==> config.mk <==
export PLATFORM = asap7
export DESIGN_NAME = calc_seq_ctrl_flat
export DESIGN_NICKNAME = d
export VERILOG_FILES = /design/src/rtl/calc_seq_ctrl_pkg.sv /design/src/rtl/calc_seq_ctrl_if.sv /design/src/rtl/calc_seq_ctrl_bin2bcd.sv /design/src/rtl/calc_seq_ctrl.sv /design/src/flat_wrapper.sv
export SDC_FILE = /design/constraint.sdc
export NUM_CORES = 1
export LEC_CHECK = 0
export CORE_ASPECT_RATIO = 1.1
export CORE_MARGIN = 1
export CORE_UTILIZATION = 64
export CORNER = BC
export CTS_CLUSTER_SIZE = 20
export DETAILED_ROUTE_END_ITERATION = 10
export DONT_BUFFER_PORTS = 1
export GPL_TIMING_DRIVEN = 1
export PLACE_DENSITY = 0.82
export SLEW_MARGIN = 40
export SYNTH_ARGS = -nofsm -noshare
export SYNTH_HDL_FRONTEND = slang
export SYNTH_SLANG_ARGS = --single-unit
==> constraint.sdc <==
# times in ps, capacitances in fF
create_clock -name clk -period 600 [get_ports clk]
set_input_delay 30 -clock clk [delete_from_list [all_inputs] [get_ports clk]]
set_output_delay 30 -clock clk [all_outputs]
set_load 5 [all_outputs]
==> src/rtl/calc_seq_ctrl_pkg.sv <==
// calc_seq_ctrl shared definitions: widths, opcodes, FSM states.
// Optional remainder output is enabled by CALC_REM_OUT_EN.
package calc_pkg;

    localparam int OP_W      = 8;
    localparam int RES_W     = 16;
    localparam int BCD_ITER  = RES_W;
    localparam int DIGIT_MAX = 9;

    typedef enum logic [1:0] {
        OP_ADD = 2'b00,
        OP_SUB = 2'b01,
        OP_MUL = 2'b10,
        OP_DIV = 2'b11
    } op_e;

    typedef enum logic [2:0] {
        S_IDLE,
        S_LOAD,
        S_EXEC,
        S_CONV,
        S_REMC,
        S_DONE
    } state_e;

    // tens*10 + ones, computed as t*8 + t*2 + o
    function automatic logic [OP_W-1:0] join_bcd(
        input logic [3:0] t,
        input logic [3:0] o
    );
        return OP_W'({t, 3'b000}) + OP_W'({t, 1'b0}) + OP_W'(o);
    endfunction

    function automatic logic digit_bad(input logic [3:0] d);
        return d > 4'(DIGIT_MAX);
    endfunction

endpackage

==> src/rtl/calc_seq_ctrl_if.sv <==
// Request/result bundle between key entry and the calculator controller.
// rem_ten/rem_one exist only when CALC_REM_OUT_EN is defined.
interface calc_seq_ctrl_if;

    logic       start;
    logic [1:0] op;
    logic [3:0] a_ten;
    logic [3:0] a_one;
    logic [3:0] b_ten;
    logic [3:0] b_one;
    logic       busy;
    logic       done;
    logic       err;
    logic       neg;
    logic [3:0] thd;
    logic [3:0] hud;
    logic [3:0] ten;
    logic [3:0] one;
`ifdef CALC_REM_OUT_EN
    logic [3:0] rem_ten;
    logic [3:0] rem_one;

    modport master (
        output start, op, a_ten, a_one, b_ten, b_one,
        input  busy, done, err, neg, thd, hud, ten, one,
        input  rem_ten, rem_one
    );

    modport slave (
        input  start, op, a_ten, a_one, b_ten, b_one,
        output busy, done, err, neg, thd, hud, ten, one,
        output rem_ten, rem_one
    );
`else
    modport master (
        output start, op, a_ten, a_one, b_ten, b_one,
        input  busy, done, err, neg, thd, hud, ten, one
    );

    modport slave (
        input  start, op, a_ten, a_one, b_ten, b_one,
        output busy, done, err, neg, thd, hud, ten, one
    );
`endif

endinterface

==> src/rtl/calc_seq_ctrl_bin2bcd.sv <==
// Sequential double-dabble: W shifts after start, one per cycle.
// done_o marks the cycle of the last shift; bcd_o is then the final value.
module bin2bcd_seq #(
    parameter int W  = 16,
    parameter int ND = 4
) (
    input  logic          clk,
    input  logic          rst,
    input  logic          start_i,
    input  logic [W-1:0]  bin_i,
    output logic          done_o,
    output logic [4*ND-1:0] bcd_o
);

    localparam int CW = $clog2(W + 1);
    localparam int BW = 4 * ND;

    logic [W-1:0]  bin_q;
    logic [BW-1:0] bcd_q;
    logic [BW-1:0] adj;
    logic [BW-1:0] nxt;
    logic [CW-1:0] cnt_q;

    // add-3 correction on every digit >= 5, then shift in the next bit
    always_comb begin
        adj = bcd_q;
        for (int i = 0; i < ND; i++) begin
            if (bcd_q[4*i +: 4] > 4'd4) begin
                adj[4*i +: 4] = bcd_q[4*i +: 4] + 4'd3;
            end
        end
        nxt = BW'({adj, bin_q[W-1]});
    end

    // load on start, then shift until the counter drains
    always_ff @(posedge clk) begin
        if (rst) begin
            bin_q <= '0;
            bcd_q <= '0;
            cnt_q <= '0;
        end else if (start_i) begin
            bin_q <= bin_i;
            bcd_q <= '0;
            cnt_q <= CW'(W);
        end else if (cnt_q != '0) begin
            bin_q <= {bin_q[W-2:0], 1'b0};
            bcd_q <= nxt;
            cnt_q <= cnt_q - CW'(1);
        end
    end

    assign done_o = (cnt_q == CW'(1));
    assign bcd_o  = nxt;

endmodule

==> src/rtl/calc_seq_ctrl.sv <==
// Start/busy/done sequencer for the two-digit BCD calculator.
// Define CALC_REM_OUT_EN to also report the division remainder.
module calc_seq_ctrl (
    input  logic           clk,
    input  logic           rst,
    calc_seq_ctrl_if.slave bus
);

    import calc_pkg::*;

    localparam int CNT_W = $clog2(OP_W);

    state_e             state_q;
    op_e                op_q;
    logic [15:0]        dig_q;
    logic [OP_W-1:0]    a_q;
    logic [OP_W-1:0]    b_q;
    logic [OP_W-1:0]    quo_q;
    logic [OP_W-1:0]    rem_q;
    logic [CNT_W-1:0]   cnt_q;
    logic               neg_p_q;
    logic               busy_q;
    logic               done_q;
    logic               err_q;
    logic               neg_q;
    logic [RES_W-1:0]   out_q;

    logic [OP_W-1:0]    a_bin;
    logic [OP_W-1:0]    b_bin;
    logic               dig_err;
    logic [OP_W:0]      trial;
    logic               take;
    logic [OP_W-1:0]    quo_nx;
    logic [OP_W-1:0]    rem_nx;
    logic               last_div;
    logic               div_zero;
    logic [RES_W-1:0]   res_d;
    logic               neg_d;
    logic               conv_go;
    logic               res_done;
    logic [RES_W-1:0]   res_bcd;

    assign a_bin   = join_bcd(dig_q[15:12], dig_q[11:8]);
    assign b_bin   = join_bcd(dig_q[7:4], dig_q[3:0]);
    assign dig_err = digit_bad(dig_q[15:12]) | digit_bad(dig_q[11:8])
                   | digit_bad(dig_q[7:4])   | digit_bad(dig_q[3:0]);

    // one restoring-division step: shift in next dividend bit, try subtract
    assign trial    = {rem_q, quo_q[OP_W-1]};
    assign take     = (trial >= {1'b0, b_q});
    assign rem_nx   = take ? OP_W'(trial - {1'b0, b_q}) : trial[OP_W-1:0];
    assign quo_nx   = {quo_q[OP_W-2:0], take};
    assign last_div = (cnt_q == CNT_W'(OP_W - 1));
    assign div_zero = (op_q == OP_DIV) && (b_q == '0);

    // binary result handed to the converter when EXEC finishes
    always_comb begin
        res_d = '0;
        neg_d = 1'b0;
        unique case (op_q)
            OP_ADD: res_d = RES_W'(a_q) + RES_W'(b_q);
            OP_SUB: begin
                if (a_q >= b_q) begin
                    res_d = RES_W'(a_q - b_q);
                end else begin
                    res_d = RES_W'(b_q - a_q);
                    neg_d = 1'b1;
                end
            end
            OP_MUL: res_d = RES_W'(a_q) * RES_W'(b_q);
            OP_DIV: res_d = RES_W'(quo_nx);
        endcase
    end

    assign conv_go = (state_q == S_EXEC) && !div_zero
                   && ((op_q != OP_DIV) || last_div);

    bin2bcd_seq #(
        .W  (BCD_ITER),
        .ND (4)
    ) u_res_bcd (
        .clk     (clk),
        .rst     (rst),
        .start_i (conv_go),
        .bin_i   (res_d),
        .done_o  (res_done),
        .bcd_o   (res_bcd)
    );

`ifdef CALC_REM_OUT_EN
    logic [RES_W-1:0] res_p_q;
    logic [7:0]       rem_out_q;
    logic             rem_go;
    logic             rem_done;
    logic [7:0]       rem_bcd;

    assign rem_go = (state_q == S_CONV) && res_done && (op_q == OP_DIV);

    bin2bcd_seq #(
        .W  (OP_W),
        .ND (2)
    ) u_rem_bcd (
        .clk     (clk),
        .rst     (rst),
        .start_i (rem_go),
        .bin_i   (rem_q),
        .done_o  (rem_done),
        .bcd_o   (rem_bcd)
    );

    assign bus.rem_ten = rem_out_q[7:4];
    assign bus.rem_one = rem_out_q[3:0];
`endif

    // sequencer; visible outputs only change on entry to DONE
    always_ff @(posedge clk) begin
        if (rst) begin
            state_q <= S_IDLE;
            op_q    <= OP_ADD;
            dig_q   <= '0;
            a_q     <= '0;
            b_q     <= '0;
            quo_q   <= '0;
            rem_q   <= '0;
            cnt_q   <= '0;
            neg_p_q <= 1'b0;
            busy_q  <= 1'b0;
            done_q  <= 1'b0;
            err_q   <= 1'b0;
            neg_q   <= 1'b0;
            out_q   <= '0;
`ifdef CALC_REM_OUT_EN
            res_p_q   <= '0;
            rem_out_q <= '0;
`endif
        end else begin
            done_q <= 1'b0;
            unique case (state_q)
                S_IDLE: begin
                    if (bus.start) begin
                        dig_q   <= {bus.a_ten, bus.a_one, bus.b_ten, bus.b_one};
                        op_q    <= op_e'(bus.op);
                        busy_q  <= 1'b1;
                        state_q <= S_LOAD;
                    end
                end
                S_LOAD: begin
                    a_q   <= a_bin;
                    b_q   <= b_bin;
                    quo_q <= a_bin;
                    rem_q <= '0;
                    cnt_q <= '0;
                    if (dig_err) begin
                        state_q <= S_DONE;
                        busy_q  <= 1'b0;
                        done_q  <= 1'b1;
                        err_q   <= 1'b1;
                        neg_q   <= 1'b0;
                        out_q   <= '0;
`ifdef CALC_REM_OUT_EN
                        rem_out_q <= '0;
`endif
                    end else begin
                        state_q <= S_EXEC;
                    end
                end
                S_EXEC: begin
                    neg_p_q <= neg_d;
                    if (div_zero) begin
                        state_q <= S_DONE;
                        busy_q  <= 1'b0;
                        done_q  <= 1'b1;
                        err_q   <= 1'b1;
                        neg_q   <= 1'b0;
                        out_q   <= '0;
`ifdef CALC_REM_OUT_EN
                        rem_out_q <= '0;
`endif
                    end else if (op_q == OP_DIV) begin
                        quo_q <= quo_nx;
                        rem_q <= rem_nx;
                        cnt_q <= cnt_q + CNT_W'(1);
                        if (last_div) begin
                            state_q <= S_CONV;
                        end
                    end else begin
                        state_q <= S_CONV;
                    end
                end
                S_CONV: begin
                    if (res_done) begin
`ifdef CALC_REM_OUT_EN
                        if (op_q == OP_DIV) begin
                            res_p_q <= res_bcd;
                            state_q <= S_REMC;
                        end else begin
                            state_q   <= S_DONE;
                            busy_q    <= 1'b0;
                            done_q    <= 1'b1;
                            err_q     <= 1'b0;
                            neg_q     <= neg_p_q;
                            out_q     <= res_bcd;
                            rem_out_q <= '0;
                        end
`else
                        state_q <= S_DONE;
                        busy_q  <= 1'b0;
                        done_q  <= 1'b1;
                        err_q   <= 1'b0;
                        neg_q   <= neg_p_q;
                        out_q   <= res_bcd;
`endif
                    end
                end
`ifdef CALC_REM_OUT_EN
                S_REMC: begin
                    if (rem_done) begin
                        state_q   <= S_DONE;
                        busy_q    <= 1'b0;
                        done_q    <= 1'b1;
                        err_q     <= 1'b0;
                        neg_q     <= 1'b0;
                        out_q     <= res_p_q;
                        rem_out_q <= rem_bcd;
                    end
                end
`endif
                S_DONE: state_q <= S_IDLE;
                default: state_q <= S_IDLE;
            endcase
        end
    end

    assign bus.busy = busy_q;
    assign bus.done = done_q;
    assign bus.err  = err_q;
    assign bus.neg  = neg_q;
    assign bus.thd  = out_q[15:12];
    assign bus.hud  = out_q[11:8];
    assign bus.ten  = out_q[7:4];
    assign bus.one  = out_q[3:0];

endmodule

==> src/flat_wrapper.sv <==
// flat-port wrapper written by rule: the top's interface ports become plain ports
module calc_seq_ctrl_flat import calc_pkg::*;
  (clk, rst, bus_start, bus_op, bus_a_ten, bus_a_one, bus_b_ten, bus_b_one, bus_busy, bus_done, bus_err, bus_neg, bus_thd, bus_hud, bus_ten, bus_one);
  calc_seq_ctrl_if bus_i ();
  input  logic clk;
  input  logic rst;
  input wire logic [$bits(bus_i.start)-1:0] bus_start;
  input wire logic [$bits(bus_i.op)-1:0] bus_op;
  input wire logic [$bits(bus_i.a_ten)-1:0] bus_a_ten;
  input wire logic [$bits(bus_i.a_one)-1:0] bus_a_one;
  input wire logic [$bits(bus_i.b_ten)-1:0] bus_b_ten;
  input wire logic [$bits(bus_i.b_one)-1:0] bus_b_one;
  output wire logic [$bits(bus_i.busy)-1:0] bus_busy;
  output wire logic [$bits(bus_i.done)-1:0] bus_done;
  output wire logic [$bits(bus_i.err)-1:0] bus_err;
  output wire logic [$bits(bus_i.neg)-1:0] bus_neg;
  output wire logic [$bits(bus_i.thd)-1:0] bus_thd;
  output wire logic [$bits(bus_i.hud)-1:0] bus_hud;
  output wire logic [$bits(bus_i.ten)-1:0] bus_ten;
  output wire logic [$bits(bus_i.one)-1:0] bus_one;
  assign bus_i.start = bus_start;
  assign bus_i.op = bus_op;
  assign bus_i.a_ten = bus_a_ten;
  assign bus_i.a_one = bus_a_one;
  assign bus_i.b_ten = bus_b_ten;
  assign bus_i.b_one = bus_b_one;
  assign bus_busy = bus_i.busy;
  assign bus_done = bus_i.done;
  assign bus_err = bus_i.err;
  assign bus_neg = bus_i.neg;
  assign bus_thd = bus_i.thd;
  assign bus_hud = bus_i.hud;
  assign bus_ten = bus_i.ten;
  assign bus_one = bus_i.one;
  calc_seq_ctrl u_core (.clk(clk), .rst(rst), .bus(bus_i));
endmodule
Yosys cells after proc, flatten, opt, wreduce, memory -nomap -nowiden
Cells that the tools add are included.
Widths: inputs -> output; s select.
- input port bits: 21
- register bits: 114
- equality and inequality tests: 16
- bitwise operators: 3
- muxes and demuxes: 47
- reductions and logical operators: 19
- multipliers: 1
- add/subtract/negate cells: 14
- $lt $le $gt $ge: 10
- operators by type and width (cell ; count):
    $mux 16 ; 6
    $pmux 16 s4 ; 1
    $pmux 16 s3 ; 1
    $mux 8 ; 5
    $pmux 8 s2 ; 2
    $mux 3 ; 9
    $sub 8x8->9 ; 2
    $add 7x5->8 ; 2
    $add 8x4->8 ; 2
    $gt 4x3->1 const B ; 4
    $gt 4x4->1 const B ; 4
    $mul 8x8->16 ; 1
    $add 4x2->4 const B ; 3
    $mux 1 ; 12
    $mux 4 ; 3
    $pmux 3 s4 ; 1
    $mux 5 ; 2
    $add 8x8->9 ; 1
    $ge 9x8->1 ; 1
    $pmux 1 s3 ; 3
    $ge 8x8->1 ; 1
    $logic_not 8->1 ; 1
    $ne 2x1->1 const B ; 4
    $sub 8x8->8 ; 1
    other kinds (28) ; 38

Longest topological paths before layout
Gate-level depths: netlist (run 1).
- word-level depth: 6
- gate-level depth with buffers: 21

Hierarchy
Synthesis (run 1) repeated with hierarchy kept, for this count alone.
- cells, all modules: 1077
- area total of the unflattened synthesis: 132.634 sq um
- by module, submodules not included (module ; area each (sq um) ; sequential area each (sq um) ; instances ; cells an instance):
    calc_seq_ctrl ; 102.556 ; 22.453 ; 1 ; 841
    bin2bcd_seq ; 30.079 ; 10.789 ; 1 ; 236

Worst setup path after synthesis (run 1)
OpenSTA, ideal clock, no wires.
- kind: register -> register
- from: register u_core.b_q[3]
- to: register u_core.u_res_bcd.bin_q[13]
- clock period less this slack: 513.7 ps
- path slack: 86.3 ps
- arrival time: 500.6 ps
- stages on the path, launching flop included: 20
- path through: DFFHQNx1 -> BUFx3 -> BUFx2 -> OR2x2 -> FAx1 -> FAx1 -> XOR2x2 -> FAx1 -> MAJx2 -> INVx1 -> FAx1 -> AO22x1 -> OA222x2 -> OA22x2 -> OA21x2 -> OA21x2 -> OAI22x1 -> XNOR2x2 -> OA21x2 -> AOI211x1
- longest elaborated chain between the ends: 6
- elaborated cells on any way between the ends: 13
- those cells by class: 2 x add/sub; 1 x mul; 1 x order compare; 3 x mux; 6 x reduce/logical
- ends and longest elaborated chain (what ; line ; RTL):
    from (decl) ; calc_seq_ctrl.sv:17 ; logic [OP_W-1:0] b_q;
    from (signal assigned) ; calc_seq_ctrl.sv:149 ; b_q <= b_bin;
    branches (longest 6 deep; another with $mul 8x8->16) ; n/a ;
    to (signal assigned) ; calc_seq_ctrl_bin2bcd.sv:42 ; bin_q <= bin_i;
    to (signal assigned) ; calc_seq_ctrl_bin2bcd.sv:46 ; bin_q <= {bin_q[W-2:0], 1'b0};
    to (decl) ; calc_seq_ctrl_bin2bcd.sv:18 ; logic [W-1:0] bin_q;
Parallel ways; which one is timed is not known.
A chain may end at the register's enable or synchronous reset.

Final worst setup path (run 1)
Ends and elaborated chain as after synthesis.

==> flow_summary.toml, run 1 <==
[outcome]
status = "finished clean"

[setup_path]
end_kind = "flip-flop"
r2r_end = "u_core.u_res_bcd.bin_q[13]$_SDFFE_PP0P_"
rrSetupSlack_ps = 69
worst-path-max-fanout = 12
reg2reg_depth = 20
critPathRequiredTime_ps = 648
timing.rr.start = "u_core.b_q[3]$_SDFFE_PP0P_"
cp_data_arrival_time_ps = 579
startpoint_type = "flip-flop"
setup.worst_path.class = "reg -> reg"

[floorplanning]
die_area_um2 = 263
start_util_pct = 65.8
rows = 54
num_io_pins = 41
fp.dieW_um = 15.6
core_um2 = 197
die-height_um = 16.9

[cts]
cts.clk_slew.worst_paths_ps = 12
cts_root_buffer = "BUFx4"
cts_max_level = 4
insertion_delay_ps = 63
ctsResizeCount = 0
cts_max_path_buffers = 2
cts_made_buffers = 17
cts.sinks = 114
tritoncts = "done"

[global_routing]
grt_pass1_wl_um = 4050
overflow = 0
grt_max_degree = 48
grt_usage_pct = 11.7
first_global_vias = 8410

[timing]
maxSlewViolCount = 0
finalCriticalPeriod_ps = 531
period_share_pct = 88.4
finClkSkew_ps = 5.17
fin_tns_setup_ps = 0
fmax_mhz = 1880
hold_viol = 0
max_slew_margin_pct = 51.9
setup_viol_count_final = 0
grt_setup_unrepaired = "false"
worstMarginPinSlew_ps = 154

[detailed_routing]
ant_nets = 0
wl_m2_um = 813
wl_per_cell_um = 2.11
vias_per_cell = 7.68
m3_length_um = 1360
drt_iter0_drc = 266
dr.pass1.iters = 4
via_count = 9034
route.m4.wl_um = 250
drc = 0
routed_wirelength_um = 2480

[cells_and_area]
mostFrequentLayoutCells = "DFFHQNx1 (114), INVx1 (110), NAND2x1 (85), NOR2x1 (82), AO21x1 (71)"
final_common_cell = "DFFHQNx1"
diodes = 0
fillers = 914
drive_gt1_share_pct = 37.5
layout.nets = 1127
area_delta_synth_final_pct = 6.31

[pwr]
p_clk_share_pct = 15.3
power_mw = 2.47
peakVddDrop_mv = 4.99
p_per_area_mw_per_mm2 = 18000
p_sw_mw = 1.06
p_leak_nw = 93.2
p_int_mw = 1.41
combPwrFrac_pct = 61.5
p_seq_share_pct = 23.2
swShare_pct = 42.9

[hold_path]
min_path_type = "in -> reg"
min_path_cells = 2
min_to = "u_core.cnt_q[2]$_SDFFE_PP0P_"
worstHoldStart = "rst"

[yosys]
syn_area_um2 = 129
ys.flop_type = "DFFHQNx1"
ys_async_sr_fraction_pct = 0
synth_nets = 1116
synth_area_per_cell_um2 = 0.124
yosys_warnings = 1
ys_ff_latch = 114
ys_seq_area_share_pct = 25.7
synth.distinct_cells = 43
synthCells = 1045

[placement]
io_buffers = 0
gp_congestion = 0.588
place_hpwl_um = 1780

[flow_run]
cap_viol_max_count = 0
## flip-flops by register name, summed over array words and instances, names as in the netlist, 2 cells and up
register / flops
u_core.dig_q: 16
u_core.out_q: 16
u_core.u_res_bcd.bcd_q: 16
u_core.u_res_bcd.bin_q: 16
u_core.a_q: 8
u_core.b_q: 8
u_core.quo_q: 8
u_core.rem_q: 8
u_core.u_res_bcd.cnt_q: 5
u_core.cnt_q: 3
u_core.state_q: 3
u_core.op_q: 2
## critical path: stages, from the launching register on
cell and delay (ps):
DFFHQNx1 57, BUFx3 32, OR4x1 29, INVx1 12
FAx1 42, XNOR2x2 32, FAx1 35, INVx1 14
FAx1 21, MAJx2 27, INVx1 11, FAx1 22
AO22x1 29, OA222x2 22, OA22x2 24, OA21x2 19
OA21x2 18, OAI22x1 13, XNOR2x2 28, OA21x2 17
AOI211x1 10
## final cells by class
cell class	count	area [µm²]	share of cell area, %
multi-input cells	739	85.0	61.8
repair buffers	69	5.34	3.88
inverters	115	5.13	3.73
clock inverters	7	0.685	0.498
well taps	108	3.15	2.29
clock buffers	25	5.04	3.67
flip-flops and latches	114	33.2	24.2
## Yosys cell counts (2+ instances only)
| library cell | n | area (µm²) |
|---|---|---|
| BUFx6f | 4 | 0.583 |
| BUFx3 | 8 | 0.700 |
| BUFx2 | 64 | 4.67 |
| AO221x1 | 5 | 0.729 |
| NOR2x1 | 82 | 7.17 |
| AND2x2 | 41 | 3.59 |
| OR3x1 | 24 | 2.10 |
| AO31x2 | 2 | 0.467 |
| DFFHQNx1 | 114 | 33.2 |
| OR4x1 | 7 | 0.714 |
| OA21x2 | 36 | 3.67 |
| INVx2 | 3 | 0.175 |
| OAI22x1 | 4 | 0.583 |
| MAJx2 | 26 | 3.41 |
| NAND2x1 | 85 | 7.44 |
| AND4x1 | 5 | 0.510 |
| OAI21x1 | 15 | 1.75 |
| XNOR2x2 | 56 | 8.98 |
| AOI21x1 | 23 | 2.68 |
| OA211x2 | 69 | 8.05 |
| AO32x1 | 20 | 2.33 |
| AO21x1 | 72 | 6.30 |
| FAx1 | 50 | 10.2 |
| OR2x2 | 34 | 2.97 |
| AO211x2 | 2 | 0.467 |
| XOR2x2 | 18 | 2.89 |
| AO22x1 | 5 | 0.656 |
| OA22x2 | 5 | 0.729 |
| INVx1 | 110 | 4.81 |
| INVx3 | 2 | 0.146 |
| AOI211x1 | 11 | 1.92 |
| AND5x1 | 2 | 0.233 |
| AND3x1 | 30 | 2.62 |
| AOI221x1 | 2 | 0.408 |
## logic make-up after synthesis
logic type	share of synthesized area, %
simple gates	21.4
compound gates	24.5
buf+inv	8.65
flops	25.7
fa+ha+maj	10.5
xor+xnor	9.30
## routing by layer
layer  GRT usage, %  share of wire (%)
M5             2.68                2.3
M4             2.50                 10
M2             24.9                 33
M7                0                  0
M3             26.3                 55
M6                0                  0
## power by group through the flow
stage	combinational (mW)	clock [mW]	sequential, mW
CTS	1.50	0.379	0.571
global route	1.58	0.390	0.579
floorplan	1.45	0	0.506
global placement	1.46	0	0.578
finish	1.52	0.379	0.572
detailed placement	1.46	0	0.579
## stage by stage
stage                     hold WS [ps]  std cells  worst slack [ps]  cell area (µm²)  utilization, %
after floorplan                   35.2       1045              86.3              129               -
after global placement            26.7       1087              87.0              128            64.8
after detailed placement          28.1       1087              74.5              128            64.8
after CTS                         3.30       1175              68.6              137            69.8
after global routing              3.65       1177              53.1              138            69.9
final                             3.70       1177              69.5              138            69.9
## worst max path at each step
stage / start / to
2_1_floorplan: u_core.b_q[3]$_SDFFE_PP0P_ / u_core.u_res_bcd.bin_q[13]$_SDFFE_PP0P_
3_3_place_gp: u_core.b_q[3]$_SDFFE_PP0P_ / u_core.u_res_bcd.bin_q[13]$_SDFFE_PP0P_
3_5_place_dp: u_core.b_q[3]$_SDFFE_PP0P_ / u_core.u_res_bcd.bin_q[13]$_SDFFE_PP0P_
4_1_cts: u_core.b_q[3]$_SDFFE_PP0P_ / u_core.u_res_bcd.bin_q[13]$_SDFFE_PP0P_
5_1_grt: u_core.b_q[3]$_SDFFE_PP0P_ / u_core.u_res_bcd.bin_q[13]$_SDFFE_PP0P_
6_report: u_core.b_q[3]$_SDFFE_PP0P_ / u_core.u_res_bcd.bin_q[13]$_SDFFE_PP0P_
## repair_timing
| action | 4_1_cts | 5_1_grt |
|---|---|---|
| setup buffers | 0 | 0 |
| hold buffers | 56 | 0 |
| hold endpoints to repair | 42 | 0 |
(Power assumes the default switching activity.)
==> inputs of run 2 (changes only) <==
CORE_UTILIZATION = 35   (was 64)
PLACE_DENSITY = not set   (was 0.82)
==> run 2 against run 1 <==
Effect of this change:
- non-clock buffer count up 2
- final cell count rose by 3.5%
- global-route usage down 4.6 points
- sequential share of layout area decreased by 0.41 points
- power is 2.7% higher
- clock skew grew 1.2 ps
- utilization shrank 32 points
- clock-buffer cell count is 5 higher
- critical path type unchanged
- largest cell class unchanged
==> flow_summary.toml, run 2 (synthesis results as in run 1) <==
[outcome]
status = "finished clean"

[setup_path]
crit_top_cell = "FAx1"
cp_data_arrival_time_ps = 572
end_kind = "flip-flop"
rrSetupSlack_ps = 75
reg2reg_depth = 17
startpoint_type = "flip-flop"
timing.rr.start = "u_core.a_q[2]$_SDFFE_PP0P_"
critical_path.cell_chain = "OR2x2 -> FAx1 -> FAx1 -> XOR2x2 -> FAx1 -> MAJx2 -> INVx1 -> FAx1 -> AO22x1 -> OA222x2 -> OA22x2 -> OA21x2 -> OA21x2 -> OAI22x1 -> XNOR2x2 -> OA21x2 -> AOI211x1"
max_stage_delay_ps = 73
setup.worst_path.class = "reg -> reg"
critPathRequiredTime_ps = 647
worst-path-max-fanout = 13
r2r_end = "u_core.u_res_bcd.bin_q[13]$_SDFFE_PP0P_"
cpMaxStageDelayCell = "DFFHQNx1"

[cells_and_area]
finalNonFillerCells = 1218
layout.nets = 1129
mostFrequentLayoutCells = "DFFHQNx1 (114), INVx1 (110), NAND2x1 (85), NOR2x1 (82), AO21x1 (71)"
drive_gt1_share_pct = 37.6
utilization_pct = 38.3
final_common_cell = "DFFHQNx1"
design_area_um2 = 140
area_delta_synth_final_pct = 8.15
diodes = 0

[floorplanning]
rows = 74
die-height_um = 22.2
core_um2 = 366
num_io_pins = 41
start_util_pct = 35.4
fp.dieW_um = 20.3
die_area_um2 = 451

[timing]
grt_setup_unrepaired = "false"
worstMarginPinSlew_ps = 157
fin_tns_setup_ps = 0
setup_viol_count_final = 0
maxSlewViolCount = 0
hold_viol = 0
max_slew_margin_pct = 50.9
period_share_pct = 87.4
fmax_mhz = 1910
finClkSkew_ps = 6.37
finalCriticalPeriod_ps = 525

[detailed_routing]
drt_iter0_drc = 205
via_count = 8840
dr.pass1.iters = 4
vias_per_cell = 7.26
routed_wirelength_um = 2600
wl_per_cell_um = 2.13
drc = 0
ant_nets = 0

[pwr]
p_sw_mw = 1.05
power_mw = 2.54
p_seq_share_pct = 22.6
combPwrFrac_pct = 59.9
p_per_area_mw_per_mm2 = 18100
swShare_pct = 41.3
p_int_mw = 1.49
p_leak_nw = 94.6
p_clk_share_pct = 17.5
peakVddDrop_mv = 6.65

[hold_path]
min_path_type = "in -> reg"
min_path_cells = 2
worstHoldStart = "rst"
min_to = "u_core.u_res_bcd.cnt_q[4]$_SDFFE_PP0P_"

[cts]
cts_max_path_buffers = 2
cts.sinks = 114
hold_buffers = 56
ctsResizeCount = 0
cts.clk_slew.worst_paths_ps = 11
insertion_delay_ps = 65
cts_setup_buffers = 0
cts_made_buffers = 17
cts_max_level = 4
tritoncts = "done"
cts_root_buffer = "BUFx4"

[placement]
place_hpwl_um = 1940
gp_congestion = 0.562
numPlacedInstances = 1129
place_area_um2 = 129
io_buffers = 0

[global_routing]
grt_pass1_wl_um = 4150
first_global_vias = 8226
grt_usage_pct = 7.11
overflow = 0
grt_max_degree = 58

[flow_run]
cap_viol_max_count = 0
-- run 2: cell count changes in the layout (fill, tap and decap cells not counted), sizes merged --
cell,delta
INV,-6
BUF,+7
-- run 2: worst max path at each step --
stage	start	endpoint	slack, ps
after floorplan	u_core.b_q[3]$_SDFFE_PP0P_	u_core.u_res_bcd.bin_q[13]$_SDFFE_PP0P_	86
after global placement	u_core.a_q[2]$_SDFFE_PP0P_	u_core.u_res_bcd.bin_q[13]$_SDFFE_PP0P_	84
after detailed placement	u_core.a_q[2]$_SDFFE_PP0P_	u_core.u_res_bcd.bin_q[13]$_SDFFE_PP0P_	80
after CTS	u_core.a_q[2]$_SDFFE_PP0P_	u_core.u_res_bcd.bin_q[13]$_SDFFE_PP0P_	76
after global routing	u_core.a_q[2]$_SDFFE_PP0P_	u_core.u_res_bcd.bin_q[13]$_SDFFE_PP0P_	60
final	u_core.a_q[2]$_SDFFE_PP0P_	u_core.u_res_bcd.bin_q[13]$_SDFFE_PP0P_	75
-- run 2: cell type report --
| cell class | instances | area (µm²) |
|---|---|---|
| Clock buffer | 30 | 6.71 |
| Clock inverter | 1 | 0.0729 |
| Fill cell | 1733 | 226 |
| Inverter | 115 | 5.13 |
| Multi-Input combinational cell | 739 | 85.0 |
| Sequential cell | 114 | 33.2 |
| Tap cell | 148 | 4.32 |
| Timing Repair Buffer | 71 | 5.51 |
-- run 2: critical path: cells and delay by family, from the launching register on --
kind,cells,cell delay (ps)
adder cells (fa/ha/maj),5,181
AO/OA/AOI/OAI,8,149
flip-flops,1,73
XOR/XNOR,2,61
AND/OR/NAND/NOR,1,30
buffers and inverters,1,11
-- run 2: power groups by stage --
stage / Clock (mW) / Sequential [mW] / Combinational (mW)
6_report: 0.444 / 0.573 / 1.52
3_3_place_gp: 0 / 0.581 / 1.48
2_1_floorplan: 0 / 0.506 / 1.45
3_5_place_dp: 0 / 0.582 / 1.47
4_1_cts: 0.446 / 0.574 / 1.51
5_1_grt: 0.456 / 0.581 / 1.59
-- run 2: stage by stage --
step           worst slack, ps  hold slack, ps
2_1_floorplan             86.3            35.2
6_report                  75.4            4.38
3_3_place_gp              83.9            30.4
4_1_cts                   76.5            3.41
5_1_grt                   59.5            3.34
3_5_place_dp              80.1            30.1
-- run 2: per-layer routing --
metal,GRT usage (%),routed length [µm]
M2,16.8,1080
M3,14.8,1330
M4,1.75,163
M5,1.08,25
M6,0,0
M7,0,0
==> inputs of run 3 (changes only) <==
BUFFER_PORTS_ARGS = -buffer_cell BUFx2_ASAP7_75t_R   (was not set)
CORE_MARGIN = 3   (was 1)
CTS_BUF_LIST = BUFx4_ASAP7_75t_R BUFx8_ASAP7_75t_R BUFx16f_ASAP7_75t_R   (was not set)
DONT_BUFFER_PORTS = not set   (was 1)
==> run 3 against run 2 <==
Effect of this change:
- critical path depth stayed put
- largest power group unchanged
- sequential share of layout area is 0.50 points lower
- clock power increased by 2%
- critical endpoint unchanged
- worst setup slack got worse by 3.1 ps
- critical path type unchanged
- sequential power about the same
- clock-buffer cell count down 3
- routed wire length increased by 0.69%
- power grew 0.27%
- register-to-register slack got worse by 3 ps
- utilization grew 1.4 points
- maximum frequency down 0.59%
- largest cell class unchanged
- combinational power barely moved
==> flow_summary.toml, run 3 (synthesis results as in run 1) <==
[placement]
io_buffers = 40
gp_congestion = 0.556
numPlacedInstances = 1168
place_hpwl_um = 2010

[setup_path]
cpLargestDelayFamily = "adder cells"
crit_top_cell = "FAx1"
startpoint_type = "flip-flop"
max_stage_delay_ps = 74
end_kind = "flip-flop"
r2r_end = "u_core.u_res_bcd.bin_q[13]$_SDFFE_PP0P_"
rrSetupSlack_ps = 72
cp.depth = 17
critical_path.cell_chain = "OR2x2 -> FAx1 -> FAx1 -> XOR2x2 -> FAx1 -> MAJx2 -> INVx1 -> FAx1 -> AO22x1 -> OA222x2 -> OA22x2 -> OA21x2 -> OA21x2 -> OAI22x1 -> XNOR2x2 -> OA21x2 -> AOI211x1"
setup.worst_path.class = "reg -> reg"
worst-path-max-fanout = 13
critPathRequiredTime_ps = 663
reg2reg_depth = 17
cp-startpoint = "u_core.a_q[2]$_SDFFE_PP0P_"
cp_data_arrival_time_ps = 591
cpMaxStageDelayCell = "DFFHQNx1"
crit_end = "u_core.u_res_bcd.bin_q[13]$_SDFFE_PP0P_"
timing.critical_path.buf_inv = 1
timing.rr.start = "u_core.a_q[2]$_SDFFE_PP0P_"

[timing]
worstMarginPinSlew_ps = 160
hold_viol = 0
finalCriticalPeriod_ps = 528
fmax_mhz = 1890
grt_setup_unrepaired = "false"
maxSlewViolCount = 0
fin_tns_setup_ps = 0
max_slew_margin_pct = 49.9
setup_viol_count_final = 0
period_share_pct = 88.0
finClkSkew_ps = 5.38

[cells_and_area]
fillers = 1748
utilization_pct = 39.6
mostFrequentLayoutCells = "DFFHQNx1 (114), INVx1 (110), BUFx2 (96), NAND2x1 (85), NOR2x1 (82)"
diodes = 0
seqCellArea_um2 = 33.2
layout.nets = 1170
area_delta_synth_final_pct = 10.5
finalNonFillerCells = 1258
drive_gt1_share_pct = 39.8
final_common_cell = "DFFHQNx1"
multiInputGateArea_um2 = 85.0

[global_routing]
grt_pass1_wl_um = 4190
grt_usage_pct = 5.02
grt_max_degree = 53
first_global_vias = 8108
overflow = 0

[cts]
cts_setup_buffers = 0
cts_max_level = 4
cts.clk_slew.worst_paths_ps = 10
insertion_delay_ps = 79
cts_max_path_buffers = 2
cts_made_buffers = 17
cts_root_buffer = "BUFx4"
cts.sinks = 114
tritoncts = "done"

[pwr]
p_leak_nw = 96.9
combPwrFrac_pct = 59.5
p_int_mw = 1.49
swShare_pct = 41.4
p_clk_share_pct = 17.9
peakVddDrop_mv = 6.45
p_per_area_mw_per_mm2 = 17800
p_seq_share_pct = 22.6
p_sw_mw = 1.05

[floorplanning]
rows = 73
fp.dieW_um = 24.3
die_area_um2 = 637
core_um2 = 361
num_io_pins = 41
die-height_um = 26.2
start_util_pct = 35.9

[detailed_routing]
drt_iter0_drc = 244
ant_nets = 0
via_count = 8916
dr.pass1.iters = 4
wl_per_cell_um = 2.08
drc = 0
routed_wirelength_um = 2620
vias_per_cell = 7.09

[flow_run]
cap_viol_max_count = 0

[outcome]
status = "finished clean"

[hold_path]
min_path_type = "in -> reg"
run 3: cell count changes in the layout (fill, tap and decap cells not counted), moves of 4 or more:
| cell | before | now |
|---|---|---|
| INVx2 | 3 | 7 |
| BUFx8 | 0 | 4 |
| BUFx4 | 1 | 7 |
| BUFx2 | 57 | 96 |
| BUFx10 | 16 | 0 |
| BUFx16f | 0 | 16 |
| BUFx24 | 4 | 0 |
| BUFx12 | 5 | 0 |
run 3: layout make-up:
cell class,instances,share of cell area [%]
well taps,146,2.98
repair buffers,112,5.95
flip-flops and latches,114,23.2
clock buffers,27,4.58
multi-input cells,739,59.4
clock inverters,5,0.214
inverters,115,3.59
run 3: power groups by stage:
stage               Sequential (mW)  Clock, mW  Combinational, mW
global route                  0.583      0.473               1.58
finish                        0.575      0.455               1.52
detailed placement            0.584          0               1.47
CTS                           0.576      0.460               1.51
floorplan                     0.506          0               1.45
global placement              0.583          0               1.47
run 3: worst min-delay path, delay by kind of cell:
kind / cells / cell delay, ps
buf+inv: 2 / 47
compound gates: 1 / 11
run 3: layer usage:
layer / global-route usage, % / vias to the layer above / wire length, µm
M3: 9.90 / 346 / 1280
M7: 0 / - / 0
M6: 0 / 0 / 0
M1: - / 3514 / -
M2: 11.9 / 5026 / 1110
M4: 1.63 / 30 / 195
M5: 0.812 / 0 / 28
run 3: worst min path at each step:
stage	start	to	slack (ps)	cells after the start
after floorplan	u_core.bus.busy$_SDFFE_PP0P_	u_core.bus.busy$_SDFFE_PP0P_	35	1
after global placement	u_core.bus.busy$_SDFFE_PP0P_	u_core.bus.busy$_SDFFE_PP0P_	39	1
after detailed placement	u_core.bus.busy$_SDFFE_PP0P_	u_core.bus.busy$_SDFFE_PP0P_	39	1
after CTS	rst	u_core.u_res_bcd.cnt_q[4]$_SDFFE_PP0P_	2	3
after global routing	rst	u_core.u_res_bcd.cnt_q[4]$_SDFFE_PP0P_	2	3
final	rst	u_core.u_res_bcd.cnt_q[4]$_SDFFE_PP0P_	2	3
run 3: per-stage QoR:
step                worst slack, ps  hold slack (ps)  instance area (µm²)  total power [mW]
floorplan                      86.3             35.2                  129              1.96
detailed placement             78.9             38.7                  132              2.05
global placement               85.1             39.2                  132              2.05
finish                         72.2             1.62                  143              2.55
CTS                            72.1             1.64                  143              2.54
global route                   56.8             1.50                  143              2.64
run 3: repair_timing:
action | in CTS | in global routing
endpoints found under the hold margin | 36 | 0
resized for setup | 0 | 0
hold buffers | 56 | 0
